[src/rtl/mem_arb_pkg.sv]
// Shared types and defaults for the two-port memory arbiter (icache on port 0, dcache on port 1).
package mem_arb_pkg;

    localparam int unsigned ADDR_W_DEFAULT  = 32;
    localparam int unsigned LINE_W_DEFAULT  = 256;
    localparam int unsigned TIMEOUT_DEFAULT = 1023;

    localparam logic PORT_I = 1'b0;
    localparam logic PORT_D = 1'b1;

    typedef enum logic [1:0] {
        StIdle = 2'd0,
        StGnt0 = 2'd1,
        StGnt1 = 2'd2
    } state_e;

endpackage

[src/rtl/mem_arb_sel.sv]
// Combinational winner select for the memory arbiter.
// MEM_ARB_RR_EN selects round-robin on contention; otherwise port 1 (dcache) has fixed priority.
module mem_arb_sel
    import mem_arb_pkg::*;
(
    input  logic p0_enable_i,
    input  logic p1_enable_i,
    input  logic last_grant_i,
    output logic req_o,
    output logic winner_o
);

`ifndef MEM_ARB_RR_EN
    // last_grant is tracked by the top but plays no part in fixed-priority selection.
    logic unused_last_grant;
    assign unused_last_grant = last_grant_i;
`endif

    always_comb begin
        req_o    = p0_enable_i | p1_enable_i;
        winner_o = PORT_I;
        if (p0_enable_i && p1_enable_i) begin
`ifdef MEM_ARB_RR_EN
            winner_o = ~last_grant_i;
`else
            winner_o = PORT_D;
`endif
        end else if (p1_enable_i) begin
            winner_o = PORT_D;
        end
    end

endmodule

[src/rtl/mem_arbiter.sv]
// Two-port arbiter sharing one line-wide memory interface, with a per-transaction watchdog.
// Build with MEM_ARB_RR_EN defined for round-robin arbitration (see mem_arb_sel).
module mem_arbiter
    import mem_arb_pkg::*;
#(
    parameter int unsigned ADDR_W  = ADDR_W_DEFAULT,
    parameter int unsigned LINE_W  = LINE_W_DEFAULT,
    parameter int unsigned TIMEOUT = TIMEOUT_DEFAULT
) (
    input  logic              clk_i,
    input  logic              rst_i,

    input  logic              p0_enable_i,
    input  logic              p0_write_i,
    input  logic [ADDR_W-1:0] p0_addr_i,
    input  logic [LINE_W-1:0] p0_data_i,
    output logic              p0_ack_o,
    output logic [LINE_W-1:0] p0_data_o,

    input  logic              p1_enable_i,
    input  logic              p1_write_i,
    input  logic [ADDR_W-1:0] p1_addr_i,
    input  logic [LINE_W-1:0] p1_data_i,
    output logic              p1_ack_o,
    output logic [LINE_W-1:0] p1_data_o,

    output logic              mem_enable_o,
    output logic              mem_write_o,
    output logic [ADDR_W-1:0] mem_addr_o,
    output logic [LINE_W-1:0] mem_data_o,
    input  logic [LINE_W-1:0] mem_data_i,
    input  logic              mem_ack_i,

    output logic              err_o,
    output logic              busy_o
);

    localparam int unsigned TimerW = $clog2(TIMEOUT + 1);

    state_e              state_q,      state_d;
    logic [TimerW-1:0]   timer_q,      timer_d;
    logic                last_grant_q, last_grant_d;
    logic                mem_enable_q, mem_enable_d;
    logic                mem_write_q,  mem_write_d;
    logic [ADDR_W-1:0]   mem_addr_q,   mem_addr_d;
    logic [LINE_W-1:0]   mem_data_q,   mem_data_d;
    logic                err_q,        err_d;

    logic req;
    logic winner;

    mem_arb_sel u_sel (
        .p0_enable_i  (p0_enable_i),
        .p1_enable_i  (p1_enable_i),
        .last_grant_i (last_grant_q),
        .req_o        (req),
        .winner_o     (winner)
    );

    always_comb begin
        state_d      = state_q;
        timer_d      = timer_q;
        last_grant_d = last_grant_q;
        mem_enable_d = mem_enable_q;
        mem_write_d  = mem_write_q;
        mem_addr_d   = mem_addr_q;
        mem_data_d   = mem_data_q;
        err_d        = err_q;

        case (state_q)
            StIdle: begin
                mem_enable_d = 1'b0;
                if (req) begin
                    state_d      = (winner == PORT_D) ? StGnt1 : StGnt0;
                    timer_d      = '0;
                    mem_enable_d = 1'b1;
                    mem_write_d  = (winner == PORT_D) ? p1_write_i : p0_write_i;
                    mem_addr_d   = (winner == PORT_D) ? p1_addr_i  : p0_addr_i;
                    mem_data_d   = (winner == PORT_D) ? p1_data_i  : p0_data_i;
                end
            end
            StGnt0, StGnt1: begin
                // An ack arriving in the watchdog's final cycle still completes normally.
                if (mem_ack_i) begin
                    state_d      = StIdle;
                    mem_enable_d = 1'b0;
                    last_grant_d = (state_q == StGnt1) ? PORT_D : PORT_I;
                end else if (timer_q == TimerW'(TIMEOUT)) begin
                    state_d      = StIdle;
                    mem_enable_d = 1'b0;
                    err_d        = 1'b1;
                end else begin
                    timer_d = timer_q + TimerW'(1);
                end
            end
            default: begin
                state_d      = StIdle;
                mem_enable_d = 1'b0;
            end
        endcase
    end

    always_ff @(posedge clk_i or negedge rst_i) begin
        if (!rst_i) begin
            state_q      <= StIdle;
            timer_q      <= '0;
            last_grant_q <= 1'b0;
            mem_enable_q <= 1'b0;
            mem_write_q  <= 1'b0;
            mem_addr_q   <= '0;
            mem_data_q   <= '0;
            err_q        <= 1'b0;
        end else begin
            state_q      <= state_d;
            timer_q      <= timer_d;
            last_grant_q <= last_grant_d;
            mem_enable_q <= mem_enable_d;
            mem_write_q  <= mem_write_d;
            mem_addr_q   <= mem_addr_d;
            mem_data_q   <= mem_data_d;
            err_q        <= err_d;
        end
    end

    always_comb begin
        p0_ack_o  = (state_q == StGnt0) && mem_ack_i;
        p1_ack_o  = (state_q == StGnt1) && mem_ack_i;
        p0_data_o = (state_q == StGnt0) ? mem_data_i : '0;
        p1_data_o = (state_q == StGnt1) ? mem_data_i : '0;
    end

    assign mem_enable_o = mem_enable_q;
    assign mem_write_o  = mem_write_q;
    assign mem_addr_o   = mem_addr_q;
    assign mem_data_o   = mem_data_q;
    assign err_o        = err_q;
    assign busy_o       = (state_q != StIdle);

endmodule
[config.mk]
export PLATFORM = asap7
export DESIGN_NAME = mem_arbiter
export DESIGN_NICKNAME = d
export VERILOG_FILES = /design/src/rtl/mem_arb_pkg.sv /design/src/rtl/mem_arb_sel.sv /design/src/rtl/mem_arbiter.sv
export SDC_FILE = /design/constraint.sdc
export NUM_CORES = 1
export LEC_CHECK = 0
export CELL_PAD_IN_SITES_DETAIL_PLACEMENT = 1
export CELL_PAD_IN_SITES_GLOBAL_PLACEMENT = 1
export CORE_AREA = 1 1 55.6 55.8
export CORNER = BC
export CTS_CLUSTER_DIAMETER = 25
export DETAILED_ROUTE_END_ITERATION = 10
export DIE_AREA = 0 0 56.6 56.8
export DONT_BUFFER_PORTS = 1
export HOLD_SLACK_MARGIN = 12.0
export PLACE_DENSITY_LB_ADDON = 0.08
export SYNTH_ARGS = -nofsm -noshare
export SYNTH_HDL_FRONTEND = slang
export SYNTH_SLANG_ARGS = --single-unit
[constraint.sdc]
# times in ps, capacitances in fF
create_clock -name clk_i -period 210 [get_ports clk_i]
set_clock_uncertainty 5 [all_clocks]
set_input_delay 0 -clock clk_i [delete_from_list [all_inputs] [get_ports clk_i]]
set_output_delay 0 -clock clk_i [all_outputs]
set_load 0.5 [all_outputs]
==> flow_summary.json, run 1 <==
{
  "fin_area_um2": 491,
  "via_per_inst": 7.11,
  "dpl_cell_area_um2": 335,
  "ir_drop_uv": 7960,
  "p_per_area_mw_per_mm2": 36000,
  "overflow": 0,
  "vias": 36200,
  "grt_pass1_vias": 28600,
  "clock_sinks": 303,
  "worstHoldEndpoint": "mem_data_o[162]",
  "finalCriticalPeriod_ps": 253,
  "ys_ff_latch": 303,
  "route.detailed.drc": 0,
  "numCtsBuffers": 25,
  "dieHeight_um": 56.8,
  "grt_setup_unrepaired": "yes",
  "arrival_ps": 248,
  "outcome": "finished, violations left",
  "area_growth_pct": 61.7,
  "cts_root_buf": "BUFx16f",
  "synth_cells": 2591,
  "die_x_um": 56.6,
  "r2r_start": "state_q[1]",
  "initial_core_util": 0.102,
  "finalHoldWorstSlack_ps": -47.3,
  "fillers": 14100,
  "hp-start": "p1_data_i[162]",
  "crit_required_ps": 205,
  "hpwlAfterDp_mm": 20.2,
  "io_buffers": 0,
  "routedWlPerCell_um": 4.95,
  "syn_avg_cell_area_um2": 0.117,
  "finalWeightedCongestion": 0.677,
  "violations": "hold timing, setup timing",
  "drive_gt1_frac": 0.498,
  "num_rows": 202,
  "start_kind": "flip-flop",
  "clk_latency_ps": 68,
  "fin_nets": 5310,
  "setup_tns_ps": -17492,
  "seq_area_um2": 115,
  "cts_max_level": 1,
  "yosysWarningCount": 1,
  "fp.coreArea_mm2": 0.00297,
  "clk_path_buf_depth": 3,
  "setup_viol": 776,
  "hold_viol": 289,
  "synth_ff_type": "DFFASRHQNx1",
  "wl_mm": 25.2,
  "layout_setup_ws_ps": -43.0,
  "leakagePower_uw": 0.280,
  "maxSlewHeadroom": 0.279,
  "grt_pass1_wl_mm": 29.9,
  "ioPinCount": 1645,
  "regToRegEndpoint": "mem_addr_o[23]",
  "postSynth.asyncResetShare": 1.00,
  "maxCapViolations": 0,
  "grt_max_degree": 113,
  "multi_input_area_um2": 151,
  "wl_m4_mm": 4.10,
  "track_usage": 0.0859,
  "seq_area_frac_synth": 0.378,
  "worst_slew_pin_slew_ps": 231,
  "drv_slew": 0,
  "finalCritPeriodShare": 1.20,
  "timing.fmax_mhz": 3950,
  "n_antenna_cell": 0,
  "hold_path.class": "in -> reg",
  "reg2reg_depth": 7,
  "critPathKind": "reg -> out",
  "yosysUniqueCellTypes": 29,
  "wl_m2_mm": 9.37,
  "netlist_area_um2": 304,
  "dpl_worst_slack_ps": -14.8,
  "clk_pin_slew_ps": 14,
  "end_kind": "primary output",
  "ff2ff_setup_slack_ps": -29,
  "ant_nets": 0,
  "drtIter0Drc": 579,
  "min_path_cells": 4,
  "die_area_mm2": 0.00321,
  "cts_tree": "built",
  "m3WireLength_mm": 9.86,
  "final_util": 0.165,
  "drtPass1Iterations": 4,
  "path_max_fanout": 7
}
==> area by class of cell <==
cell class	instances	share of cell area
tie cells	303	0.0270
well taps	608	0.0361
multi-input cells	1442	0.307
inverters	595	0.0535
clock inverters	8	0.00315
repair buffers	1801	0.316
clock buffers	34	0.0243
flip-flops and latches	303	0.234
==> sequential cells by signal, summed over array words and instances, names as in the netlist <==
register / flops
err_o: 1
mem_enable_o: 1
mem_data_o: 256
mem_addr_o: 32
mem_write_o: 1
timer_q: 10
state_q: 2
==> per-layer routing <==
layer	global-route usage	up-vias	part of all wire
M3	0.139	3127	0.39
M1	-	11900	-
M5	0.0364	50	0.068
M4	0.0823	1078	0.16
M6	0.00659	8	0.0046
M7	0.00130	-	0.0017
M2	0.168	20100	0.37
==> through the flow <==
step	std cells	hold slack (ps)	power, uW
after floorplan	2893	-21.9	10200
after global placement	3401	-13.0	12700
after detailed placement	3401	-12.1	12600
after CTS	4212	-98.2	17100
after global routing	5094	-55.7	18500
final	5094	-47.3	17700
==> worst max-delay path, stage by stage, from the launching register on <==
cell and delay, ps:
DFFASRHQNx1 46, BUFx6f 18, BUFx12f 15, INVx11 6, BUFx6f 16, BUFx12f 13
BUFx6f 14, BUFx12f 12, AND3x1 23
==> repair_timing <==
| action | CTS | global route |
|---|---|---|
| setup buffers | 25 | 14 |
| endpoints found under the hold margin | 944 | 499 |
| pin swaps | 42 | 47 |
| endpoints found under the setup margin | 571 | 811 |
| gates cloned | 41 | 18 |
| hold buffers | 703 | 850 |
==> synthesized netlist by cell type, types with 4 or more instances <==
cell type    count  share of area
INVx1          595          0.086
AND3x1         516           0.15
DFFASRHQNx1    303           0.38
AOI21x1        296           0.11
OA211x2        293           0.11
NAND2x1        291          0.084
BUFx2          245          0.059
OR3x1            5         0.0014
AND2x2           4         0.0012
AND4x1           4         0.0013
NOR2x1           4         0.0012
==> cells in the final DEF, fill, tap and decap left out, types with 3 or more instances in the layout <==
cell type and instances:
BUFx2 1554, INVx1 593, AND3x1 434, DFFASRHQNx1 303
TIEHIx1 303, AOI21x1 296, OA211x2 293, NAND2x1 291
BUFx6f 79, BUFx3 77, BUFx12f 64, AND3x4 49
AND3x2 33, BUFx24 25, BUFx16f 13, BUFx8 7
OR3x1 5, BUFx4 5, BUFx4f 5, AND2x2 4
NOR2x1 4, AND4x1 4, OAI22x1 3, OR3x2 3
NOR3x1 3, AO32x1 3, OAI21x1 3, BUFx12 3
INVx5 3, BUFx10 3
==> how the worst max path moves through the flow <==
stage                      from              to  slack, ps  cells after the start
floorplan            state_q[0]   mem_addr_o[0]         13                      6
global placement     state_q[1]  mem_addr_o[23]        -12                      6
detailed placement  p1_enable_i   mem_data_o[6]        -15                      7
CTS                  state_q[0]    p1_data_o[6]        -50                      5
global route         state_q[0]   p0_data_o[23]        -62                      7
finish               state_q[0]   p0_data_o[53]        -43                      8
==> kinds of logic after synthesis <==
family | after synthesis | synth area share
and+or+nand+nor | 838 | 0.243
xor gates and xnor gates | 2 | 0.00106
buffers and inverters | 845 | 0.146
AOI/OAI and AO/OA | 602 | 0.231
other | 1 | 0.000144
DFF | 303 | 0.378
==> power breakdown <==
| group | internal [uW] | switching [uW] |
|---|---|---|
| clock network | 1740 | 1040 |
| logic | 4660 | 5370 |
| registers | 3930 | 942 |
| total | 10300 | 7360 |
(Power assumes the default switching activity.)
==> inputs of run 2 (changes only) <==
Settings changed: MAX_ROUTING_LAYER set to M5.
==> run 2 against run 1 <==
Compared with the run above: the flow still finishes with violations (hold timing, setup timing); combinational power about the same; cell area shrank 0.63%; maximum frequency grew 5.3%; worst hold slack got worse by 0.086 ps; non-clock buffer count down 10; sequential power hardly changed; core utilization down 0.10 points; sequential cell count did not move.
==> flow_summary.json, run 2 (synthesized netlist as in run 1, its figures left out) <==
{
  "critPathKind": "reg -> out",
  "clk_latency_ps": 70,
  "hold_path.class": "in -> reg",
  "drtPass1Iterations": 4,
  "ir_drop_uv": 7150,
  "dieHeight_um": 56.8,
  "clock_sinks": 303,
  "initial_core_util": 0.102,
  "drtIter0Drc": 655,
  "die_area_mm2": 0.00321,
  "fin_cells": 5083,
  "maxCapViolations": 0,
  "start_kind": "flip-flop",
  "overflow": 0,
  "ant_nets": 0,
  "reg2reg_depth": 7,
  "worstHoldEndpoint": "mem_data_o[54]",
  "setup_viol": 803,
  "crit_required_ps": 205,
  "outcome": "finished, violations left",
  "io_buffers": 0,
  "die_x_um": 56.6,
  "final_cell_mix": "1551 x BUFx2, 593 x INVx1, 412 x AND3x1, 303 x DFFASRHQNx1, 303 x TIEHIx1",
  "finalHoldWorstSlack_ps": -47.4,
  "finalWeightedCongestion": 0.756,
  "drv_slew": 0,
  "fin_nets": 5299,
  "clk_path_buf_depth": 3,
  "setup_tns_ps": -13729,
  "arrival_ps": 235,
  "regToRegEndpoint": "mem_data_o[6]",
  "grt_setup_unrepaired": "yes",
  "numCtsBuffers": 23,
  "cts_max_level": 1,
  "p_per_area_mw_per_mm2": 35400,
  "track_usage": 0.112,
  "r2r_start": "state_q[1]",
  "dpl.cell_count": 3401,
  "min_path_cells": 4,
  "final_util": 0.164,
  "end_kind": "primary output",
  "vias": 36100,
  "wl_mm": 25.2,
  "timing.fmax_mhz": 4160,
  "via_per_inst": 7.11,
  "hold_viol": 289,
  "grt_pass1_vias": 28300,
  "ff2ff_setup_slack_ps": -24,
  "dpl_cell_area_um2": 334,
  "route.detailed.drc": 0,
  "fp.coreArea_mm2": 0.00297,
  "n_antenna_cell": 0,
  "leakagePower_uw": 0.277,
  "hp-start": "p1_data_i[54]",
  "clk_pin_slew_ps": 16,
  "finalCriticalPeriod_ps": 240,
  "cts_tree": "built",
  "layout_setup_ws_ps": -30.2,
  "path_max_fanout": 21,
  "area_growth_pct": 60.7,
  "violations": "hold timing, setup timing",
  "num_rows": 202,
  "grt_pass1_wl_mm": 30.1,
  "grt_max_degree": 113,
  "routedWlPerCell_um": 4.96,
  "hpwlAfterDp_mm": 20.2,
  "fin_area_um2": 488,
  "cts_root_buf": "BUFx16f",
  "final_common_cell": "BUFx2",
  "finalCritPeriodShare": 1.14,
  "ioPinCount": 1645,
  "largest_reg_flops": 256,
  "drive_gt1_frac": 0.502,
  "maxSlewHeadroom": 0.161,
  "worst_slew_pin_slew_ps": 269
}
## run 2: metal layers
metal	wire length, um	vias to the layer above	share of wire	global-route usage
M7	0	-	0	-
M6	0	0	0	-
M5	1630	0	0.065	0.0346
M4	3750	1009	0.15	0.0730
M3	9950	3085	0.39	0.140
M2	9870	20200	0.39	0.183
M1	-	11800	-	-
## run 2: area by class of cell
type / count / area [um^2]
tie cells: 303 / 13.3
well taps: 608 / 17.7
multi-input cells: 1442 / 153
repair buffers: 1791 / 150
fillers: 14100 / 2490
inverters: 595 / 26.2
clock inverters: 8 / 1.21
flip-flops and latches: 303 / 115
repair inverters: 1 / 0.117
clock buffers: 32 / 11.2
## run 2: what timing repair did
action,CTS,global route
hold buffers,700,850
endpoints found under the hold margin,980,494
setup buffers,23,17
endpoints found under the setup margin,541,815
pin swaps,35,28
cloned,34,18
## run 2: worst max-delay path: stages, from the launching register on
cell         delay [ps]
DFFASRHQNx1          46
BUFx6f               19
INVx6                12
BUFx6f               17
BUFx12f              22
AND3x1               26
## run 2: power by group
group	internal [uW]	switching [uW]
combinational	4440	5310
sequential	3940	945
clock	1630	1010
total	10000	7260
## run 2: worst max path at each step
| stage | to | from | slack [ps] | cells after the start |
|---|---|---|---|---|
| floorplan | mem_addr_o[0] | state_q[0] | 13 | 6 |
| global placement | mem_addr_o[19] | state_q[1] | -12 | 6 |
| detailed placement | mem_addr_o[19] | state_q[1] | -11 | 6 |
| CTS | p1_data_o[16] | state_q[1] | -41 | 5 |
| global route | p0_data_o[30] | state_q[0] | -43 | 6 |
| finish | p1_data_o[83] | state_q[1] | -30 | 5 |
## run 2: per-stage QoR
| stage | total power [uW] | setup WS [ps] | hold slack, ps |
|---|---|---|---|
| floorplan | 10200 | 12.6 | -21.9 |
| global placement | 12600 | -12.4 | -13.2 |
| detailed placement | 12500 | -11.1 | -11.6 |
| CTS | 16700 | -41.1 | -105 |
| global route | 18100 | -42.8 | -57.3 |
| finish | 17300 | -30.2 | -47.4 |
==> inputs of run 3 (changes only) <==
Settings changed: ABC_AREA set to 1, CORE_AREA 1 1 55.6 55.8 to 1 1 55.9 56.1, DIE_AREA 0 0 56.6 56.8 to 0 0 56.9 57.1.
==> run 3 against run 2 <==
Compared with the run above: the run still ends with hold timing, setup timing unresolved; register-to-register slack worse by 4 ps; cell count is 8.4% higher; first-iteration DRC count is 36% lower; area after synthesis is 1.2% higher; clock power hardly changed; clock-buffer cell count is 2 lower; worst hold slack better by 9.6 ps; global-route usage is 1.0 points lower; via count is 6.5% lower.
==> flow_summary.json, run 3 <==
{
  "outcome": "finished, violations left",
  "violations": "hold timing, setup timing",
  "grt_setup_unrepaired": "yes",
  "ys_ff_latch": 303,
  "setup_viol": 597,
  "wl_mm": 23.2,
  "ff2ff_setup_slack_ps": -28,
  "drive_gt1_frac": 0.508,
  "start_kind": "flip-flop",
  "reg2reg_depth": 12,
  "hpwlAfterDp_mm": 18.8,
  "fin_nets": 5722,
  "worstHoldEndpoint": "mem_data_o[142]",
  "synth_cells": 2799,
  "p_total_uw": 16800,
  "finalCritPeriodShare": 1.18,
  "crit_required_ps": 205,
  "dieHeight_um": 57.1,
  "n_antenna_cell": 0,
  "initial_core_util": 0.102,
  "clock_sinks": 303,
  "synth_commonest_cells": "816 x NOR2x1, 580 x AO21x1, 564 x INVx1",
  "drtPass1Iterations": 4,
  "grt_pass1_vias": 28300,
  "seq_area_frac_synth": 0.374,
  "ioPinCount": 1645,
  "r2r_start": "state_q[1]",
  "track_usage": 0.102,
  "clk_latency_ps": 71,
  "netlist_area_um2": 307,
  "maxCapViolations": 0,
  "p_per_area_mw_per_mm2": 32600,
  "synth_top_area_share": 0.374,
  "overflow": 0,
  "finalCriticalPeriod_ps": 249,
  "yosysWarningCount": 1,
  "critPathKind": "reg -> out",
  "syn_avg_cell_area_um2": 0.110,
  "maxSlewHeadroom": 0.394,
  "cts_tree": "built",
  "ant_nets": 0,
  "fin_cells": 5510,
  "dpl.cell_count": 3671,
  "final_common_cell": "BUFx2",
  "clk_path_buf_depth": 3,
  "final_util": 0.172,
  "numCtsBuffers": 23,
  "hp-start": "p0_data_i[142]",
  "grt_max_degree": 118,
  "routedWlPerCell_um": 4.21,
  "synth_ff_type": "DFFASRHQNx1",
  "yosys.area.top_type": "DFFASRHQNx1",
  "num_rows": 203,
  "io_buffers": 0,
  "hold_path.class": "in -> reg",
  "vias": 33800,
  "layout_setup_ws_ps": -38.7,
  "drtIter0Drc": 417,
  "synth_most_common_cell": "NOR2x1",
  "finalWeightedCongestion": 0.757,
  "end_kind": "primary output",
  "postSynth.asyncResetShare": 1.00,
  "clk_pin_slew_ps": 16,
  "timing.fmax_mhz": 4020,
  "arrival_ps": 244,
  "path_max_fanout": 7,
  "via_per_inst": 6.13,
  "cts_max_level": 1,
  "ir_drop_uv": 8240,
  "route.detailed.drc": 0,
  "hold_viol": 283,
  "final_cell_mix": "1674 x BUFx2, 616 x NOR2x1, 580 x AO21x1, 562 x INVx1",
  "area_growth_pct": 67.8,
  "largest_reg_flops": 256,
  "die_area_mm2": 0.00325,
  "leakagePower_uw": 0.281,
  "regToRegEndpoint": "timer_q[0]",
  "finalHoldWorstSlack_ps": -37.8,
  "grt_pass1_wl_mm": 27.8,
  "drv_slew": 0,
  "worst_slew_pin_slew_ps": 194,
  "ys_top_cells_by_area": "DFFASRHQNx1 37%, NOR2x1 23%, AO21x1 17%, AND2x2 8.3%, INVx1 8.0%",
  "yosysUniqueCellTypes": 20,
  "min_path_cells": 4,
  "die_x_um": 56.9,
  "fp.coreArea_mm2": 0.00301,
  "cts_root_buf": "BUFx16f"
}
## run 3: per-stage QoR
stage               TNS, ps  setup WS, ps  cell area [um^2]
CTS                  -24442         -60.6               433
global route         -27512         -61.4               516
finish               -14119         -38.7               516
detailed placement        0         0.385               342
global placement          0          3.38               342
floorplan                 0         0.624               321
## run 3: per-layer routing
layer  share of wire  routed length, um  global-route usage
M7                 0                  0                   -
M6                 0                  0                   -
M5              0.12               2760              0.0586
M4              0.11               2520              0.0436
M3              0.46              10600               0.152
M2              0.32               7350               0.133
## run 3: kinds of logic after synthesis
group                  count (synthesis)  share of synthesized area
AND/OR/NAND/NOR                     1140                      0.327
buffers and inverters                752                      0.125
AO/OA/AOI/OAI                        603                      0.174
flip-flops                           303                      0.374
other                                  1                   0.000142
## run 3: final cells by class
type                    count  area, um^2
fillers                 14600        2490
well taps                 611        17.8
clock inverters            11        1.30
repair buffers           1944         166
clock buffers              30        11.0
tie cells                 303        13.3
inverters                 565        24.8
flip-flops and latches    303         115
multi-input cells        1743         167
## run 3: worst max path at each step
| stage | start | endpoint | slack (ps) | depth (start not counted) |
|---|---|---|---|---|
| 2_1_floorplan | timer_q[0] | timer_q[1] | 0.6 | 7 |
| 3_3_place_gp | p1_enable_i | mem_data_o[136] | 3 | 5 |
| 3_5_place_dp | state_q[0] | mem_data_o[131] | 0.4 | 7 |
| 4_1_cts | state_q[1] | p1_data_o[34] | -61 | 7 |
| 5_1_grt | state_q[1] | p1_data_o[82] | -61 | 8 |
| 6_report | state_q[1] | p0_data_o[88] | -39 | 7 |
## run 3: power breakdown
part / leakage, uW / internal (uW) / switching (uW)
sequential: 0.0344 / 3590 / 838
combinational: 0.234 / 4580 / 5160
clock: 0.0122 / 1610 / 1030
## run 3: timing repair
action,4_1_cts,5_1_grt
setup buffers,36,44
gates cloned,30,16
pin swaps,1,21
hold buffers,757,919
setup endpoints to repair,525,810
endpoints found under the hold margin,706,294
## run 3: worst max-delay path, stage by stage, from the launching register on
cell and delay (ps):
DFFASRHQNx1 46, BUFx6f 19, NAND2x2 10, BUFx6f 15, BUFx6f 17, BUFx6f 16, BUFx3 20, NOR2x1 18
